The PDK used here is IHP SG13G2 with a modified .lib file: the timing, capacitance and power values were changed, while the .lef, .gds and wire RC files are unchanged. All results below are for the modified .lib, and differ from what the original PDK gives.

<file path="src/rtl/arena_painter.sv">
// Full-screen arena renderer: walks the screen in raster order, one back-pressured pixel write per beat.
// Optional single-tile repaint is enabled with `define ARENA_TILE_REDRAW_EN.
module arena_painter #(
  parameter int unsigned SCREEN_W = 640,
  parameter int unsigned SCREEN_H = 480,
  parameter int unsigned BORDER   = 40,
  parameter int unsigned TILE     = 40,
  parameter int unsigned CW       = 8,
  parameter int unsigned XW       = 10,
  parameter int unsigned YW       = 9
) (
  input  logic            CLOCK_50,
  input  logic            reset,
  input  logic            start,
  input  logic [3*CW-1:0] wall_rgb,
  input  logic [3*CW-1:0] floor_rgb,
`ifdef ARENA_TILE_REDRAW_EN
  input  logic            tile_start,
  input  logic [4:0]      tile_col,
  input  logic [4:0]      tile_row,
`endif
  input  logic            pix_ready,
  output logic            pix_valid,
  output logic [XW-1:0]   pix_x,
  output logic [YW-1:0]   pix_y,
  output logic [3*CW-1:0] pix_rgb,
  output logic            busy,
  output logic            done
);

  localparam int unsigned RW = 3 * CW;

  localparam logic [XW-1:0] X_LAST  = XW'(SCREEN_W - 1);
  localparam logic [XW-1:0] X_BL    = XW'(BORDER);
  localparam logic [XW-1:0] X_BR    = XW'(SCREEN_W - BORDER);
  localparam logic [XW-1:0] XPH_END = XW'(TILE - 1);
  localparam logic [YW-1:0] Y_LAST  = YW'(SCREEN_H - 1);
  localparam logic [YW-1:0] Y_BL    = YW'(BORDER);
  localparam logic [YW-1:0] Y_BR    = YW'(SCREEN_H - BORDER);
  localparam logic [YW-1:0] YPH_END = YW'(TILE - 1);

  typedef enum logic [1:0] {
    S_IDLE,
    S_PAINT,
    S_FLUSH
  } state_t;

  state_t         state_q;
  logic           valid_q;
  logic           busy_q;
  logic           done_q;
  logic [XW-1:0]  x_q;
  logic [YW-1:0]  y_q;
  logic [RW-1:0]  rgb_q;
  logic [RW-1:0]  wall_q;
  logic [RW-1:0]  floor_q;

  // Tile index / phase of the pixel currently presented on pix_x/pix_y
  logic [XW-1:0]  cx_q;
  logic [XW-1:0]  px_q;
  logic [YW-1:0]  cy_q;
  logic [YW-1:0]  py_q;

  // Region bounds for the current pass (full screen or one tile)
  logic [XW-1:0]  x_lo_q;
  logic [XW-1:0]  x_hi_q;
  logic [YW-1:0]  y_hi_q;
  logic [XW-1:0]  cx0_q;

  logic [XW-1:0]  x_d;
  logic [YW-1:0]  y_d;
  logic [XW-1:0]  cx_d;
  logic [XW-1:0]  px_d;
  logic [YW-1:0]  cy_d;
  logic [YW-1:0]  py_d;
  logic [RW-1:0]  rgb_d;
  logic           line_end;
  logic           last_pix;

  logic           launch;
  logic           l_empty;
  logic [XW-1:0]  l_x;
  logic [YW-1:0]  l_y;
  logic [XW-1:0]  l_xhi;
  logic [YW-1:0]  l_yhi;
  logic [XW-1:0]  l_cx;
  logic [YW-1:0]  l_cy;
  logic [RW-1:0]  l_rgb;

`ifdef ARENA_TILE_REDRAW_EN
  logic [31:0]    t_xoff;
  logic [31:0]    t_yoff;
`endif

  function automatic logic [RW-1:0] paint(
    input logic [XW-1:0] x,
    input logic [YW-1:0] y,
    input logic          col_odd,
    input logic          row_odd,
    input logic [RW-1:0] wall_c,
    input logic [RW-1:0] floor_c
  );
    logic border;
    border = (x < X_BL) || (x >= X_BR) || (y < Y_BL) || (y >= Y_BR);
    if (border || (col_odd && row_odd)) begin
      return wall_c;
    end
    return floor_c;
  endfunction

  // Counters only start advancing once the raster enters the interior,
  // so index/phase equal (coord-BORDER)/TILE and (coord-BORDER) mod TILE there.
  always_comb begin
    line_end = (x_q == x_hi_q);
    last_pix = line_end && (y_q == y_hi_q);
    x_d  = x_q;
    y_d  = y_q;
    cx_d = cx_q;
    px_d = px_q;
    cy_d = cy_q;
    py_d = py_q;
    if (line_end) begin
      x_d  = x_lo_q;
      cx_d = cx0_q;
      px_d = '0;
      y_d  = y_q + 1'b1;
      if (y_q < Y_BL) begin
        cy_d = '0;
        py_d = '0;
      end else if (py_q == YPH_END) begin
        cy_d = cy_q + 1'b1;
        py_d = '0;
      end else begin
        py_d = py_q + 1'b1;
      end
    end else begin
      x_d = x_q + 1'b1;
      if (x_q < X_BL) begin
        cx_d = '0;
        px_d = '0;
      end else if (px_q == XPH_END) begin
        cx_d = cx_q + 1'b1;
        px_d = '0;
      end else begin
        px_d = px_q + 1'b1;
      end
    end
    rgb_d = paint(x_d, y_d, cx_d[0], cy_d[0], wall_q, floor_q);
  end

  always_comb begin
    launch  = start;
    l_empty = 1'b0;
    l_x     = '0;
    l_y     = '0;
    l_xhi   = X_LAST;
    l_yhi   = Y_LAST;
    l_cx    = '0;
    l_cy    = '0;
`ifdef ARENA_TILE_REDRAW_EN
    t_xoff = 32'(tile_col) * TILE;
    t_yoff = 32'(tile_row) * TILE;
    if (!start && tile_start) begin
      launch  = 1'b1;
      l_empty = (t_xoff >= SCREEN_W - 2 * BORDER) || (t_yoff >= SCREEN_H - 2 * BORDER);
      l_x     = XW'(BORDER + t_xoff);
      l_y     = YW'(BORDER + t_yoff);
      l_xhi   = XW'(BORDER + t_xoff + TILE - 1);
      l_yhi   = YW'(BORDER + t_yoff + TILE - 1);
      l_cx    = XW'(tile_col);
      l_cy    = YW'(tile_row);
    end
`endif
    l_rgb = paint(l_x, l_y, l_cx[0], l_cy[0], wall_rgb, floor_rgb);
  end

  always_ff @(posedge CLOCK_50 or posedge reset) begin
    if (reset) begin
      state_q <= S_IDLE;
      valid_q <= 1'b0;
      busy_q  <= 1'b0;
      done_q  <= 1'b0;
      x_q     <= '0;
      y_q     <= '0;
      rgb_q   <= '0;
      wall_q  <= '0;
      floor_q <= '0;
      cx_q    <= '0;
      px_q    <= '0;
      cy_q    <= '0;
      py_q    <= '0;
      x_lo_q  <= '0;
      x_hi_q  <= '0;
      y_hi_q  <= '0;
      cx0_q   <= '0;
    end else begin
      done_q <= 1'b0;
      unique case (state_q)
        S_IDLE: begin
          if (launch) begin
            wall_q  <= wall_rgb;
            floor_q <= floor_rgb;
            x_q     <= l_x;
            y_q     <= l_y;
            rgb_q   <= l_rgb;
            cx_q    <= l_cx;
            px_q    <= '0;
            cy_q    <= l_cy;
            py_q    <= '0;
            x_lo_q  <= l_x;
            x_hi_q  <= l_xhi;
            y_hi_q  <= l_yhi;
            cx0_q   <= l_cx;
            valid_q <= !l_empty;
            busy_q  <= 1'b1;
            state_q <= S_PAINT;
          end
        end
        S_PAINT: begin
          if (!valid_q) begin
            // Empty region: nothing to emit, finish straight away
            done_q  <= 1'b1;
            state_q <= S_FLUSH;
          end else if (pix_ready) begin
            if (last_pix) begin
              valid_q <= 1'b0;
              done_q  <= 1'b1;
              state_q <= S_FLUSH;
            end else begin
              x_q   <= x_d;
              y_q   <= y_d;
              cx_q  <= cx_d;
              px_q  <= px_d;
              cy_q  <= cy_d;
              py_q  <= py_d;
              rgb_q <= rgb_d;
            end
          end
        end
        S_FLUSH: begin
          busy_q  <= 1'b0;
          state_q <= S_IDLE;
        end
        default: begin
          valid_q <= 1'b0;
          busy_q  <= 1'b0;
          state_q <= S_IDLE;
        end
      endcase
    end
  end

  assign pix_valid = valid_q;
  assign pix_x     = x_q;
  assign pix_y     = y_q;
  assign pix_rgb   = rgb_q;
  assign busy      = busy_q;
  assign done      = done_q;

endmodule

</file>
<file path="config.mk">
export PLATFORM = ihp-sg13g2
export DESIGN_NAME = arena_painter
export DESIGN_NICKNAME = d
export VERILOG_FILES = /design/src/rtl/arena_painter.sv
export SDC_FILE = /design/constraint.sdc
export NUM_CORES = 1
export LEC_CHECK = 0
export BUFFER_PORTS_ARGS = -buffer_cell sg13g2_buf_4
export CORE_ASPECT_RATIO = 1.5
export CORE_MARGIN = 20
export CORE_UTILIZATION = 30
export DETAILED_ROUTE_END_ITERATION = 16
export GPL_TIMING_DRIVEN = 0
export LIB_FILES = /design/modified/sg13g2_stdcell_typ_1p20V_25C.lib
export PLACE_DENSITY_LB_ADDON = 0.25
export SYNTH_ARGS = -nofsm -noshare
export SYNTH_HDL_FRONTEND = slang
export SYNTH_SLANG_ARGS = --single-unit
</file>
<file path="constraint.sdc">
create_clock -name CLOCK_50 -period 7.01 [get_ports CLOCK_50]
set_input_delay 0.701 -clock CLOCK_50 [delete_from_list [all_inputs] [get_ports CLOCK_50]]
set_output_delay 0.701 -clock CLOCK_50 [all_outputs]
set_load 0.03 [all_outputs]
</file>
<file path="ihp-sg13g2_excerpts/config.mk">
# From ihp-sg13g2/config.mk (excerpt)
# A value set with ?= is a default, which the design's own settings replace.
export DONT_USE_CELLS += \
sg13g2_lgcp_1 \
sg13g2_sighold \
sg13g2_slgcp_1 \
sg13g2_dfrbp_2
export IO_PLACER_V ?= Metal2
export IO_PLACER_H ?= Metal3
export CORE_MARGIN ?= 17.5
export PLACE_DENSITY ?= 0.65
export MIN_ROUTING_LAYER    ?= Metal2
export MAX_ROUTING_LAYER    ?= Metal5
</file>
<file path="ihp-sg13g2_excerpts/tech.lef">
# From ihp-sg13g2/lef/sg13g2_tech.lef (excerpt)
LAYER Metal1
  TYPE ROUTING ;
  DIRECTION HORIZONTAL ;
  PITCH 0.42 ;
  WIDTH 0.16 ;
END Metal1
LAYER Metal2
  TYPE ROUTING ;
  DIRECTION VERTICAL ;
  PITCH 0.48 ;
  WIDTH 0.20 ;
END Metal2
LAYER Metal3
  TYPE ROUTING ;
  DIRECTION HORIZONTAL ;
  PITCH 0.42 ;
  WIDTH 0.20 ;
END Metal3
LAYER Metal4
  TYPE ROUTING ;
  DIRECTION VERTICAL ;
  PITCH 0.48 ;
  WIDTH 0.20 ;
END Metal4
LAYER Metal5
  TYPE ROUTING ;
  DIRECTION HORIZONTAL ;
  PITCH 0.42 ;
  WIDTH 0.20 ;
END Metal5
# From ihp-sg13g2/lef/sg13g2_stdcell.lef (excerpt)
SITE CoreSite
  CLASS CORE ;
  SIZE 0.48 BY 3.78 ;
END CoreSite
</file>
<file path="ihp-sg13g2_excerpts/setRC.tcl">
# From ihp-sg13g2/setRC.tcl (excerpt)
# Resistance in kohm and capacitance in pF, per um of wire. Final timing uses extracted values instead.
set_layer_rc -layer Metal2 -resistance 2.53519E-03 -capacitance 1.69121E-04
set_layer_rc -layer Metal3 -resistance 1.54329E-03 -capacitance 1.82832E-04
set_layer_rc -layer Metal4 -resistance 6.31424E-04 -capacitance 1.66454E-04
set_layer_rc -layer Metal5 -resistance 6.84051E-04 -capacitance 8.57431E-05
set_wire_rc -signal -resistance 2.07259E-03 -capacitance 1.73072E-04
set_wire_rc -clock -resistance 2.48603E-03 -capacitance 1.44812E-04
</file>
<file path="ihp-sg13g2_excerpts/modified/cells.lib">
/* modified .lib (not the original values) */
/* Excerpt of the modified library that the flow read. It holds, for a selection of cell families,
   the type with the most total area after synthesis. It also covers part of the worst setup path
   after layout. Some of that path's arcs have their delay table, with only the index points near
   the path's slews and loads. Where several tables fit an arc's edges, the slowest sets its delay;
   tables that set no delay on this path are left out. The other tables are samples, cut to their
   first index points. Other cells, attributes and tables are omitted. */
/* /design/modified/sg13g2_stdcell_typ_1p20V_25C.lib (modified) */
library (sg13g2_stdcell_typ_1p20V_25C) {
  delay_model : table_lookup;
  capacitive_load_unit (1,pf);
  leakage_power_unit : "1pW";
  time_unit : "1ns";
  voltage_unit : "1V";
  nom_voltage : 1.2;
  power_lut_template (POWER_7x7ds1) {
    variable_1 : input_transition_time;
    variable_2 : total_output_net_capacitance;
  }
  lu_table_template (TIMING_DELAY_7x7ds1) {
    variable_1 : input_net_transition;
    variable_2 : total_output_net_capacitance;
  }
  power_lut_template (passive_POWER_7x1ds1) {
    variable_1 : input_transition_time;
  }
  cell (sg13g2_a21oi_1) {
    area : 9.072;
    cell_leakage_power : 101.885;
    pin (Y) {
      direction : "output";
      function : "!((A1*A2)+B1)";
    }
    pin (A1) {
      direction : "input";
      capacitance : 0.00379754;
    }
    pin (A2) {
      direction : "input";
      capacitance : 0.00384236;
    }
    pin (B1) {
      direction : "input";
      capacitance : 0.00362665;
    }
  }
  cell (sg13g2_a221oi_1) {
    area : 14.5152;
    pin (Y) {
      direction : "output";
      function : "!((A1*A2)+(B1*B2)+C1)";
      timing () {
        related_pin : "C1";
        timing_sense : negative_unate;
        timing_type : combinational;
        when : "(!A1 * !A2 * B1 * !B2)";
        cell_rise (TIMING_DELAY_7x7ds1) {
          index_1 ("0.0966, 0.174, 0.3294");
          index_2 ("0.001, 0.0234");
          values ( \
            "0.126711, 0.369456", \
            "0.155195, 0.414991", \
            "0.194821, 0.502321" \
          );
        }
      }
    }
    pin (A1) {
      direction : "input";
      capacitance : 0.00373785;
    }
    pin (A2) {
      direction : "input";
      capacitance : 0.00378311;
    }
    pin (B1) {
      direction : "input";
      capacitance : 0.00368491;
    }
    pin (B2) {
      direction : "input";
      capacitance : 0.00380594;
    }
    pin (C1) {
      direction : "input";
      capacitance : 0.00359843;
    }
  }
  cell (sg13g2_and3_1) {
    area : 12.7008;
    cell_leakage_power : 117.33;
    pin (X) {
      direction : "output";
      function : "(A*B*C)";
      timing () {
        related_pin : "A";
        timing_sense : positive_unate;
        timing_type : combinational;
        cell_rise (TIMING_DELAY_7x7ds1) {
          index_1 ("0.0966, 0.174");
          index_2 ("0.001, 0.0234");
          values ( \
            "0.141172, 0.229469", \
            "0.168025, 0.258102" \
          );
        }
      }
    }
    pin (A) {
      direction : "input";
      capacitance : 0.00235822;
    }
    pin (B) {
      direction : "input";
      capacitance : 0.0023384;
    }
    pin (C) {
      direction : "input";
      capacitance : 0.00234591;
    }
  }
  cell (sg13g2_buf_4) {
    area : 14.5152;
    cell_leakage_power : 323.86;
    pin (X) {
      direction : "output";
      function : "A";
      timing () {
        related_pin : "A";
        timing_sense : positive_unate;
        timing_type : combinational;
        cell_rise (TIMING_DELAY_7x7ds1) {
          index_1 ("0.0186, 0.0966, 0.174, 0.3294");
          index_2 ("0.001, 0.0936");
          values ( \
            "0.0659023, 0.136219", \
            "0.104683, 0.176099", \
            "0.132124, 0.205841", \
            "0.172995, 0.251702" \
          );
        }
      }
    }
    pin (A) {
      direction : "input";
      capacitance : 0.00462769;
    }
  }
  cell (sg13g2_dfrbpq_1) {
    area : 48.9888;
    cell_leakage_power : 393.097;
    pin (Q) {
      direction : "output";
      function : "IQ";
      timing () {
        related_pin : "CLK";
        timing_sense : non_unate;
        timing_type : rising_edge;
        cell_rise (TIMING_DELAY_7x7ds1) {
          index_1 ("0.0186, 0.0966");
          index_2 ("0.001, 0.0234, 0.039");
          values ( \
            "0.190701, 0.270298, 0.323144", \
            "0.236537, 0.316836, 0.369823" \
          );
        }
      }
    }
    pin (CLK) {
      direction : "input";
      capacitance : 0.00268659;
      internal_power () {
        rise_power (passive_POWER_7x1ds1) {
          index_1 ("0.0186, 0.0966, 0.174");
          values ( \
            "0.0079537, 0.00767556, 0.00769457" \
          );
        }
      }
    }
    pin (D) {
      direction : "input";
      capacitance : 0.00137703;
    }
    pin (RESET_B) {
      direction : "input";
      capacitance : 0.00493406;
    }
    ff (IQ,IQN) {
      clear : "RESET_B'";
      clocked_on : "CLK";
      next_state : "D";
    }
  }
  cell (sg13g2_inv_1) {
    area : 5.4432;
    cell_leakage_power : 54.8128;
    pin (Y) {
      direction : "output";
      function : "!(A)";
      timing () {
        related_pin : "A";
        timing_sense : negative_unate;
        timing_type : combinational;
        cell_rise (TIMING_DELAY_7x7ds1) {
          index_1 ("0.0186, 0.0966, 0.174");
          index_2 ("0.001, 0.0234, 0.039");
          values ( \
            "0.0252946, 0.104423, 0.157609", \
            "0.0489951, 0.156676, 0.211981", \
            "0.0608349, 0.198067, 0.259822" \
          );
        }
      }
    }
    pin (A) {
      direction : "input";
      capacitance : 0.00235131;
    }
  }
  cell (sg13g2_mux2_1) {
    area : 18.144;
    cell_leakage_power : 145.34;
    pin (X) {
      direction : "output";
      function : "(!S*A0)+(S*A1)";
      timing () {
        related_pin : "A0";
        timing_sense : positive_unate;
        timing_type : combinational;
        cell_rise (TIMING_DELAY_7x7ds1) {
          index_1 ("0.0186, 0.0966, 0.174");
          index_2 ("0.001, 0.0234");
          values ( \
            "0.0847611, 0.160528", \
            "0.122863, 0.198986", \
            "0.14879, 0.225872" \
          );
        }
      }
      internal_power () {
        related_pin : "S";
        rise_power (POWER_7x7ds1) {
          index_1 ("0.0186, 0.0966, 0.174");
          index_2 ("0.001, 0.0234, 0.039");
          values ( \
            "0.00535529, 0.00557985, 0.00559607", \
            "0.0053014, 0.00551457, 0.00554903", \
            "0.005283, 0.00545439, 0.00549073" \
          );
        }
      }
    }
    pin (A0) {
      direction : "input";
      capacitance : 0.00328105;
    }
    pin (A1) {
      direction : "input";
      capacitance : 0.00340384;
    }
    pin (S) {
      direction : "input";
      capacitance : 0.00595937;
    }
  }
  cell (sg13g2_nand2b_1) {
    area : 9.072;
    cell_leakage_power : 74.5984;
    pin (Y) {
      direction : "output";
      function : "!(!A_N*B)";
    }
    pin (A_N) {
      direction : "input";
      capacitance : 0.00221976;
    }
    pin (B) {
      direction : "input";
      capacitance : 0.00299512;
    }
  }
  cell (sg13g2_nand4_1) {
    area : 10.8864;
    pin (Y) {
      direction : "output";
      function : "!(A*B*C*D)";
      timing () {
        related_pin : "D";
        timing_sense : negative_unate;
        timing_type : combinational;
        cell_fall (TIMING_DELAY_7x7ds1) {
          index_1 ("0.0186, 0.0966, 0.174");
          index_2 ("0.001, 0.0234");
          values ( \
            "0.0705129, 0.221756", \
            "0.0924749, 0.246487", \
            "0.107525, 0.266421" \
          );
        }
      }
    }
    pin (A) {
      direction : "input";
      capacitance : 0.00284232;
    }
    pin (B) {
      direction : "input";
      capacitance : 0.00298024;
    }
    pin (C) {
      direction : "input";
      capacitance : 0.00299878;
    }
    pin (D) {
      direction : "input";
      capacitance : 0.00296935;
    }
  }
  cell (sg13g2_nor3_1) {
    area : 9.072;
    cell_leakage_power : 74.1656;
    pin (Y) {
      direction : "output";
      function : "!(A+B+C)";
    }
    pin (A) {
      direction : "input";
      capacitance : 0.00352285;
    }
    pin (B) {
      direction : "input";
      capacitance : 0.00353604;
    }
    pin (C) {
      direction : "input";
      capacitance : 0.00339155;
    }
  }
  cell (sg13g2_nor4_2) {
    area : 21.7728;
    pin (Y) {
      direction : "output";
      function : "!(A+B+C+D)";
      timing () {
        related_pin : "C";
        timing_sense : negative_unate;
        timing_type : combinational;
        cell_fall (TIMING_DELAY_7x7ds1) {
          index_1 ("0.0186, 0.0966, 0.174");
          index_2 ("0.001, 0.0468");
          values ( \
            "0.0404957, 0.118093", \
            "0.0829062, 0.187316", \
            "0.106625, 0.240693" \
          );
        }
      }
    }
    pin (A) {
      direction : "input";
      capacitance : 0.00673789;
    }
    pin (B) {
      direction : "input";
      capacitance : 0.00668908;
    }
    pin (C) {
      direction : "input";
      capacitance : 0.00663631;
    }
    pin (D) {
      direction : "input";
      capacitance : 0.00647474;
    }
  }
  cell (sg13g2_o21ai_1) {
    area : 9.072;
    cell_leakage_power : 94.98;
    pin (Y) {
      direction : "output";
      function : "!((A1+A2)*B1)";
      timing () {
        related_pin : "A2";
        timing_sense : negative_unate;
        timing_type : combinational;
        cell_fall (TIMING_DELAY_7x7ds1) {
          index_1 ("0.0966, 0.174, 0.3294");
          index_2 ("0.001, 0.0234");
          values ( \
            "0.0775813, 0.209239", \
            "0.0933364, 0.245088", \
            "0.111974, 0.302819" \
          );
        }
      }
      internal_power () {
        related_pin : "B1";
        rise_power (POWER_7x7ds1) {
          index_1 ("0.0186, 0.0966, 0.174");
          index_2 ("0.001, 0.0234, 0.039");
          values ( \
            "0.0017434, 0.00227209, 0.00226424", \
            "0.00158552, 0.00202911, 0.00206923", \
            "0.00173816, 0.0018802, 0.00202057" \
          );
        }
      }
    }
    pin (A1) {
      direction : "input";
      capacitance : 0.00384357;
    }
    pin (A2) {
      direction : "input";
      capacitance : 0.00380828;
    }
    pin (B1) {
      direction : "input";
      capacitance : 0.00365898;
    }
  }
  cell (sg13g2_or2_1) {
    area : 9.072;
    cell_leakage_power : 62.0433;
    pin (X) {
      direction : "output";
      function : "(A+B)";
      timing () {
        related_pin : "A";
        timing_sense : positive_unate;
        timing_type : combinational;
        cell_rise (TIMING_DELAY_7x7ds1) {
          index_1 ("0.0186, 0.0966");
          index_2 ("0.001, 0.0234");
          values ( \
            "0.052421, 0.113777", \
            "0.0869833, 0.148826" \
          );
        }
      }
    }
    pin (A) {
      direction : "input";
      capacitance : 0.00214781;
    }
    pin (B) {
      direction : "input";
      capacitance : 0.00199849;
    }
  }
  cell (sg13g2_xor2_1) {
    area : 14.5152;
    cell_leakage_power : 101.649;
    pin (X) {
      direction : "output";
      function : "(A^B)";
      timing () {
        related_pin : "A";
        timing_sense : non_unate;
        timing_type : combinational;
        cell_rise (TIMING_DELAY_7x7ds1) {
          index_1 ("0.0186, 0.0966, 0.174");
          index_2 ("0.001, 0.0234, 0.039");
          values ( \
            "0.0640116, 0.207827, 0.306326", \
            "0.0952002, 0.243906, 0.342725", \
            "0.114287, 0.274277, 0.373923" \
          );
        }
      }
    }
    pin (A) {
      direction : "input";
      capacitance : 0.00677942;
    }
    pin (B) {
      direction : "input";
      capacitance : 0.00606002;
    }
  }
}
</file>
# results with the modified .lib
* Cells and area after synthesis, for the excerpt's cell types
** Instances and area
- dfrbpq_1 :: number 118, area 5780.7 µm²
- mux2_1 :: number 49, area 889.1 µm²
- o21ai_1 :: number 80, area 725.8 µm²
- nor3_1 :: number 60, area 544.3 µm²
- and3_1 :: number 31, area 393.7 µm²
- nand2b_1 :: number 35, area 317.5 µm²
- buf_4 :: number 16, area 232.2 µm²
- nor4_2 :: number 10, area 217.7 µm²
- nand4_1 :: number 13, area 141.5 µm²
- a21oi_1 :: number 13, area 117.9 µm²
- xor2_1 :: number 7, area 101.6 µm²
- inv_1 :: number 16, area 87.1 µm²
- or2_1 :: number 9, area 81.6 µm²
- a221oi_1 :: number 2, area 29.0 µm²
- types not in the excerpt (18) :: number 198, area 1972.1 µm²
- total :: number 657, area 11632.0 µm²

* Worst setup path after layout, arc by arc
Loads are pin plus wire capacitance. Wire resistance can move a delay away from a plain table lookup.
** Start of the path
- Kind :: reg2reg
- Launch clock arrival :: 0.3667 ns
** Arc by arc
- dfrbpq_1 :: pins CLK->Q, edge in and out rise->rise, input wire delay 0.0000 ns, input slew 0.0220 ns, load capacitance 0.0112 pF, cell delay 0.2288 ns, arrival at the output 0.5956 ns
- buf_4 :: pins A->X, edge in and out rise->rise, input wire delay 0.0001 ns, input slew 0.0666 ns, load capacitance 0.0106 pF, cell delay 0.0971 ns, arrival at the output 0.6928 ns
- buf_1 :: pins A->X, edge in and out rise->rise, input wire delay 0.0000 ns, input slew 0.0278 ns, load capacitance 0.0387 pF, cell delay 0.1504 ns, arrival at the output 0.8432 ns
- and3_1 :: pins A->X, edge in and out rise->rise, input wire delay 0.0008 ns, input slew 0.1516 ns, load capacitance 0.0040 pF, cell delay 0.1721 ns, arrival at the output 1.0161 ns
- buf_2 :: pins A->X, edge in and out rise->rise, input wire delay 0.0000 ns, input slew 0.0457 ns, load capacitance 0.0085 pF, cell delay 0.0750 ns, arrival at the output 1.0911 ns
- buf_1 :: pins A->X, edge in and out rise->rise, input wire delay 0.0001 ns, input slew 0.0277 ns, load capacitance 0.0377 pF, cell delay 0.1479 ns, arrival at the output 1.2390 ns
- nand4_1 :: pins D->Y, edge in and out rise->fall, input wire delay 0.0006 ns, input slew 0.1479 ns, load capacitance 0.0170 pF, cell delay 0.2149 ns, arrival at the output 1.4545 ns
- o21ai_1 :: pins A2->Y, edge in and out fall->rise, input wire delay 0.0001 ns, input slew 0.1958 ns, load capacitance 0.0076 pF, cell delay 0.2072 ns, arrival at the output 1.6618 ns
- o21ai_1 :: pins A2->Y, edge in and out rise->fall, input wire delay 0.0001 ns, input slew 0.1619 ns, load capacitance 0.0124 pF, cell delay 0.1666 ns, arrival at the output 1.8284 ns
- a221oi_1 :: pins C1->Y, edge in and out fall->rise, input wire delay 0.0003 ns, input slew 0.1197 ns, load capacitance 0.0089 pF, cell delay 0.2226 ns, arrival at the output 2.0513 ns
- buf_2 :: pins A->X, edge in and out rise->rise, input wire delay 0.0002 ns, input slew 0.2539 ns, load capacitance 0.0374 pF, cell delay 0.1813 ns, arrival at the output 2.2328 ns
- buf_8 :: pins A->X, edge in and out rise->rise, input wire delay 0.0005 ns, input slew 0.0834 ns, load capacitance 0.0191 pF, cell delay 0.0878 ns, arrival at the output 2.3211 ns
- buf_1 :: pins A->X, edge in and out rise->rise, input wire delay 0.0000 ns, input slew 0.0239 ns, load capacitance 0.0536 pF, cell delay 0.1867 ns, arrival at the output 2.5078 ns
- buf_4 :: pins A->X, edge in and out rise->rise, input wire delay 0.0000 ns, input slew 0.2071 ns, load capacitance 0.0184 pF, cell delay 0.1548 ns, arrival at the output 2.6626 ns
- buf_1 :: pins A->X, edge in and out rise->rise, input wire delay 0.0004 ns, input slew 0.0401 ns, load capacitance 0.0321 pF, cell delay 0.1382 ns, arrival at the output 2.8012 ns
- and3_1 :: pins A->X, edge in and out rise->rise, input wire delay 0.0007 ns, input slew 0.1269 ns, load capacitance 0.0107 pF, cell delay 0.1900 ns, arrival at the output 2.9920 ns
- nor4_2 :: pins C->Y, edge in and out rise->fall, input wire delay 0.0002 ns, input slew 0.0711 ns, load capacitance 0.0054 pF, cell delay 0.0782 ns, arrival at the output 3.0704 ns
** End of the path
- Arrival time :: 3.0704 ns
- Required time :: 7.2086 ns
- Path slack :: 4.1382 ns

# results with the modified .lib
==> impl_metrics.env <==
export IMPL_worst_setup_hold_path_clk_slew_ns=0.02
export IMPL_setup_total_negative_slack_ns=0
export IMPL_clock_buffer_count_from_cts=49
export IMPL_powerDensity_nw_per_um2=165
export IMPL_synthesis_area_um2=11600
export IMPL_routed_wire_per_std_cell_um=31.3
export IMPL_fp_coreArea_um2=38200
export IMPL_grt_antenna_before_repair=0
export IMPL_via_per_inst=6.27
export IMPL_fanout_violations=1
export IMPL_routabilityCongestion=0.542
export IMPL_timing_rr_start="pix_x[0]$_DFFE_PP0P_"
export IMPL_detail_route_drc_violations=0
export IMPL_die_area_um2=56500
export IMPL_top_usage_layer="Metal2"
export IMPL_start_util_pct=30.5
export IMPL_synth_ff_type="dfrbpq_1"
export IMPL_final_setup_viol_count=0
export IMPL_timing_critical_path_to_type="flop"
export IMPL_grt_first_pass_wirelength_um=41200
export IMPL_global_route_metal2_utilization_pct=16.6
export IMPL_postPlaceCellArea_um2=13500
export IMPL_buffer_levels_on_the_longest_clock_path=3
export IMPL_cts_root_buf="buf_8"
export IMPL_fin_cells=878
export IMPL_ios=98
export IMPL_synth_net_count=709
export IMPL_post_cts_resize_count=0
export IMPL_detailedPlacementHpwl_um=21200
export IMPL_postLayoutCellArea_um2=15100
export IMPL_die_height_um=281
export IMPL_instance_count_along_the_most_critical_hold_path=2
export IMPL_max_clock_freq_mhz=348
export IMPL_post_cts_setup_buffer_count=0
export IMPL_fin_worst_skew_ns=0.00662
export IMPL_wirelength_um=27400
export IMPL_run_status="complete, but fails checks"
export IMPL_dr_first_iter_drc_count=258
export IMPL_critical_path_arrival_ns=3.07
export IMPL_r2r_worst_path_cells=16
export IMPL_preCtsSetupSlack_ns=4.12
export IMPL_post_synth_inst_count=657
export IMPL_timing_max_slew_rel_slack_pct=76.6
export IMPL_r2r_end="pix_rgb[7]$_DFFE_PP0P_"
export IMPL_leakagePower_nw=1110
export IMPL_hp_class="flop to flop"
export IMPL_gr_usage_metal4_pct=0.320
export IMPL_whs_endpoint="busy$_DFFE_PP0P_"
export IMPL_antenna_cells=0
export IMPL_cp_required_ns=7.21
export IMPL_unrepaired_setup_endpoints_after_global_routing="no"
export IMPL_path_cells="buf_4 > buf_1 > and3_1 > buf_2 > buf_1 > nand4_1 > o21ai_1 > o21ai_1 > a221oi_1 > buf_2 > buf_8 > buf_1 > buf_4 > buf_1 > and3_1 > nor4_2"
export IMPL_hold_buffers=0
export IMPL_critical_path_startpoint_type="flop"
export IMPL_dr_total_vias=5504
export IMPL_slew_viol_final=0
export IMPL_grtUsageTotal_pct=6.58
export IMPL_critical_path_class="flop to flop"
export IMPL_syn_area_per_cell_um2=17.7
export IMPL_yosysSeqAreaShare_pct=49.7
export IMPL_maximum_number_of_pins_on_one_net_before_global_route_repair=17
export IMPL_finalPower_mw=2.48
export IMPL_layout_nets=922
export IMPL_synth_lib_cells_used_distinct=32
export IMPL_hold_path_startpoint="busy$_DFFE_PP0P_"
export IMPL_h_tree_depth=5
export IMPL_path_max_fanout=8
export IMPL_placement_io_buffers=97
export IMPL_cp_peak_stage_delay_ns=0.23
export IMPL_failed_checks="fanout limit"
export IMPL_slowest_stage="dfrbpq_1"
export IMPL_max_cap_violations=0
export IMPL_critical_path_top_cell_by_count="buf_1"
export IMPL_detail_route_first_pass_iterations=4
export IMPL_overall_die_width_um=201
export IMPL_ff2ff_setup_slack_ns=4.14
export IMPL_fp_row_count=63
export IMPL_ys_ff_latch=118
export IMPL_grt_ovfl_total=0
export IMPL_worst_slew_pin_slew_ns=0.586
export IMPL_final_setup_worst_slack_ns=4.14
export IMPL_worst_path_dominant_cell_family="buffers and inverters"
export IMPL_timing_critical_path_buf_inv=9
export IMPL_warnings_from_yosys=1
export IMPL_layout_area_overhead_vs_synth_pct=29.7
export IMPL_tritoncts_num_sinks=118
export IMPL_post_route_cells_drive_above_1_share_pct=23.8
export IMPL_clk_latency_ns=0.37
export IMPL_final_min_period_over_clock_period_pct=41.0
export IMPL_num_tap_cells=0
export IMPL_finalWorstPathRequiredPeriod_ns=2.87
export IMPL_placed_cells=819
export IMPL_timing_final_hold_violations=0
export IMPL_vias_in_the_first_global_route=5646
export IMPL_vdd_ir_drop_max_mv=1.40
export IMPL_metal3_layer_usage_reported_by_global_route_pct=10.0
export IMPL_antenna_violating_nets_post_route=0
export IMPL_cts_tree="built"
==> cell usage in the layout (no fill, tap or decap), drive strengths merged <==
| cell | count |
|---|---|
| and4 | 7 |
| and3 | 31 |
| or3 | 2 |
| nand3 | 22 |
| inv | 16 |
| nor2b | 3 |
| xnor2 | 5 |
| a21oi | 16 |
| a22oi | 4 |
| nand2b | 35 |
| or4 | 2 |
| nor4 | 30 |
| mux2 | 49 |
| nor3 | 60 |
| a221oi | 2 |
| buf | 282 |
| and2 | 10 |
| a21o | 7 |
| nand2 | 21 |
| nand4 | 13 |
| nand3b | 1 |
| nor2 | 46 |
| or2 | 9 |
| o21ai | 80 |
| xor2 | 7 |
| dfrbpq | 118 |
==> how the worst max path moves through the flow <==
stage	startpoint	to	slack, ns	cells after the start
3_5_place_dp	pix_x[0]$_DFFE_PP0P_	pix_rgb[15]$_DFFE_PP0P_	4.12	16
3_3_place_gp	reset	wall_q[20]$_DFFE_PP0P_	2.26	2
5_1_grt	pix_x[4]$_DFFE_PP0P_	pix_rgb[14]$_DFFE_PP0P_	3.84	15
4_1_cts	pix_x[0]$_DFFE_PP0P_	pix_rgb[7]$_DFFE_PP0P_	4.10	16
2_1_floorplan	reset	busy$_DFFE_PP0P_	3.56	1
6_report	pix_x[0]$_DFFE_PP0P_	pix_rgb[7]$_DFFE_PP0P_	4.14	16
==> flip-flops by register name, summed over array words and instances (netlist names), 2 cells and up <==
signal and count:
state_q 2, pix_rgb 24, pix_x 10, wall_q 24
px_q 10, pix_y 9, floor_q 24, py_q 9
==> per-stage QoR <==
stage | util (%) | hold WS (ns)
3_3_place_gp | 34.2 | 0.332
2_1_floorplan | - | 0.347
5_1_grt | 39.5 | 0.359
3_5_place_dp | 35.4 | 0.338
4_1_cts | 39.5 | 0.345
6_report | 39.5 | 0.338
==> routing by layer <==
layer   vias up  wire length, µm  part of all wire [%]
Metal3      113            11800                    43
Metal4        2              741                   2.7
Metal2     2525            14900                    54
Metal5        -                0                     0
Metal1     2864                -                     -
==> cell type report <==
cell class | count | area [µm²]
buffer | 61 | 737
clock buffer | 59 | 1580
fill | 2369 | 23100
inverter | 16 | 87.1
multi-input combinational | 462 | 5030
sequential | 118 | 5780
timing repair buffer | 162 | 1880
==> worst register-to-register path: stages, from the launching register on <==
cell and delay, ns:
dfrbpq_1 0.23, buf_4 0.10, buf_1 0.15, and3_1 0.17, buf_2 0.08, buf_1 0.15, nand4_1 0.22, o21ai_1 0.21
o21ai_1 0.17, a221oi_1 0.22, buf_2 0.18, buf_8 0.09, buf_1 0.19, buf_4 0.15, buf_1 0.14, and3_1 0.19
nor4_2 0.08
==> synth_stat cells, drive strengths merged, types with 3 or more instances <==
cell    instances  area (µm²)
dfrbpq        118        5780
and2           10        90.7
or2             9        81.6
mux2           49         889
o21ai          80         726
xnor2           5        72.6
inv            16        87.1
xor2            7         102
nor4           30         435
nor3           60         544
nand4          13         142
a21oi          16         161
nand2          21         152
buf            61         737
nor2           46         363
nor2b           3        27.2
and3           31         394
nand2b         35         318
a21o            7        88.9
nand3          22         200
a22oi           4        43.4
and4            7         102
==> report_power, final <==
part / internal, mW / switching (mW) / total [mW]
registers: 0.881 / 0.105 / 0.986
logic: 0.271 / 0.412 / 0.682
clock network: 0.513 / 0.301 / 0.815
total: 1.67 / 0.818 / 2.48
==> cells by family after synthesis <==
kind of cell / Yosys count / synth area share (%)
AOI/OAI and AO/OA: 109 / 9.01
DFF: 118 / 49.7
buffers and inverters: 77 / 7.08
muxes: 49 / 7.64
xor gates and xnor gates: 12 / 1.50
and+or+nand+nor: 292 / 25.1
Note: power is estimated with default switching activity, not from simulation.
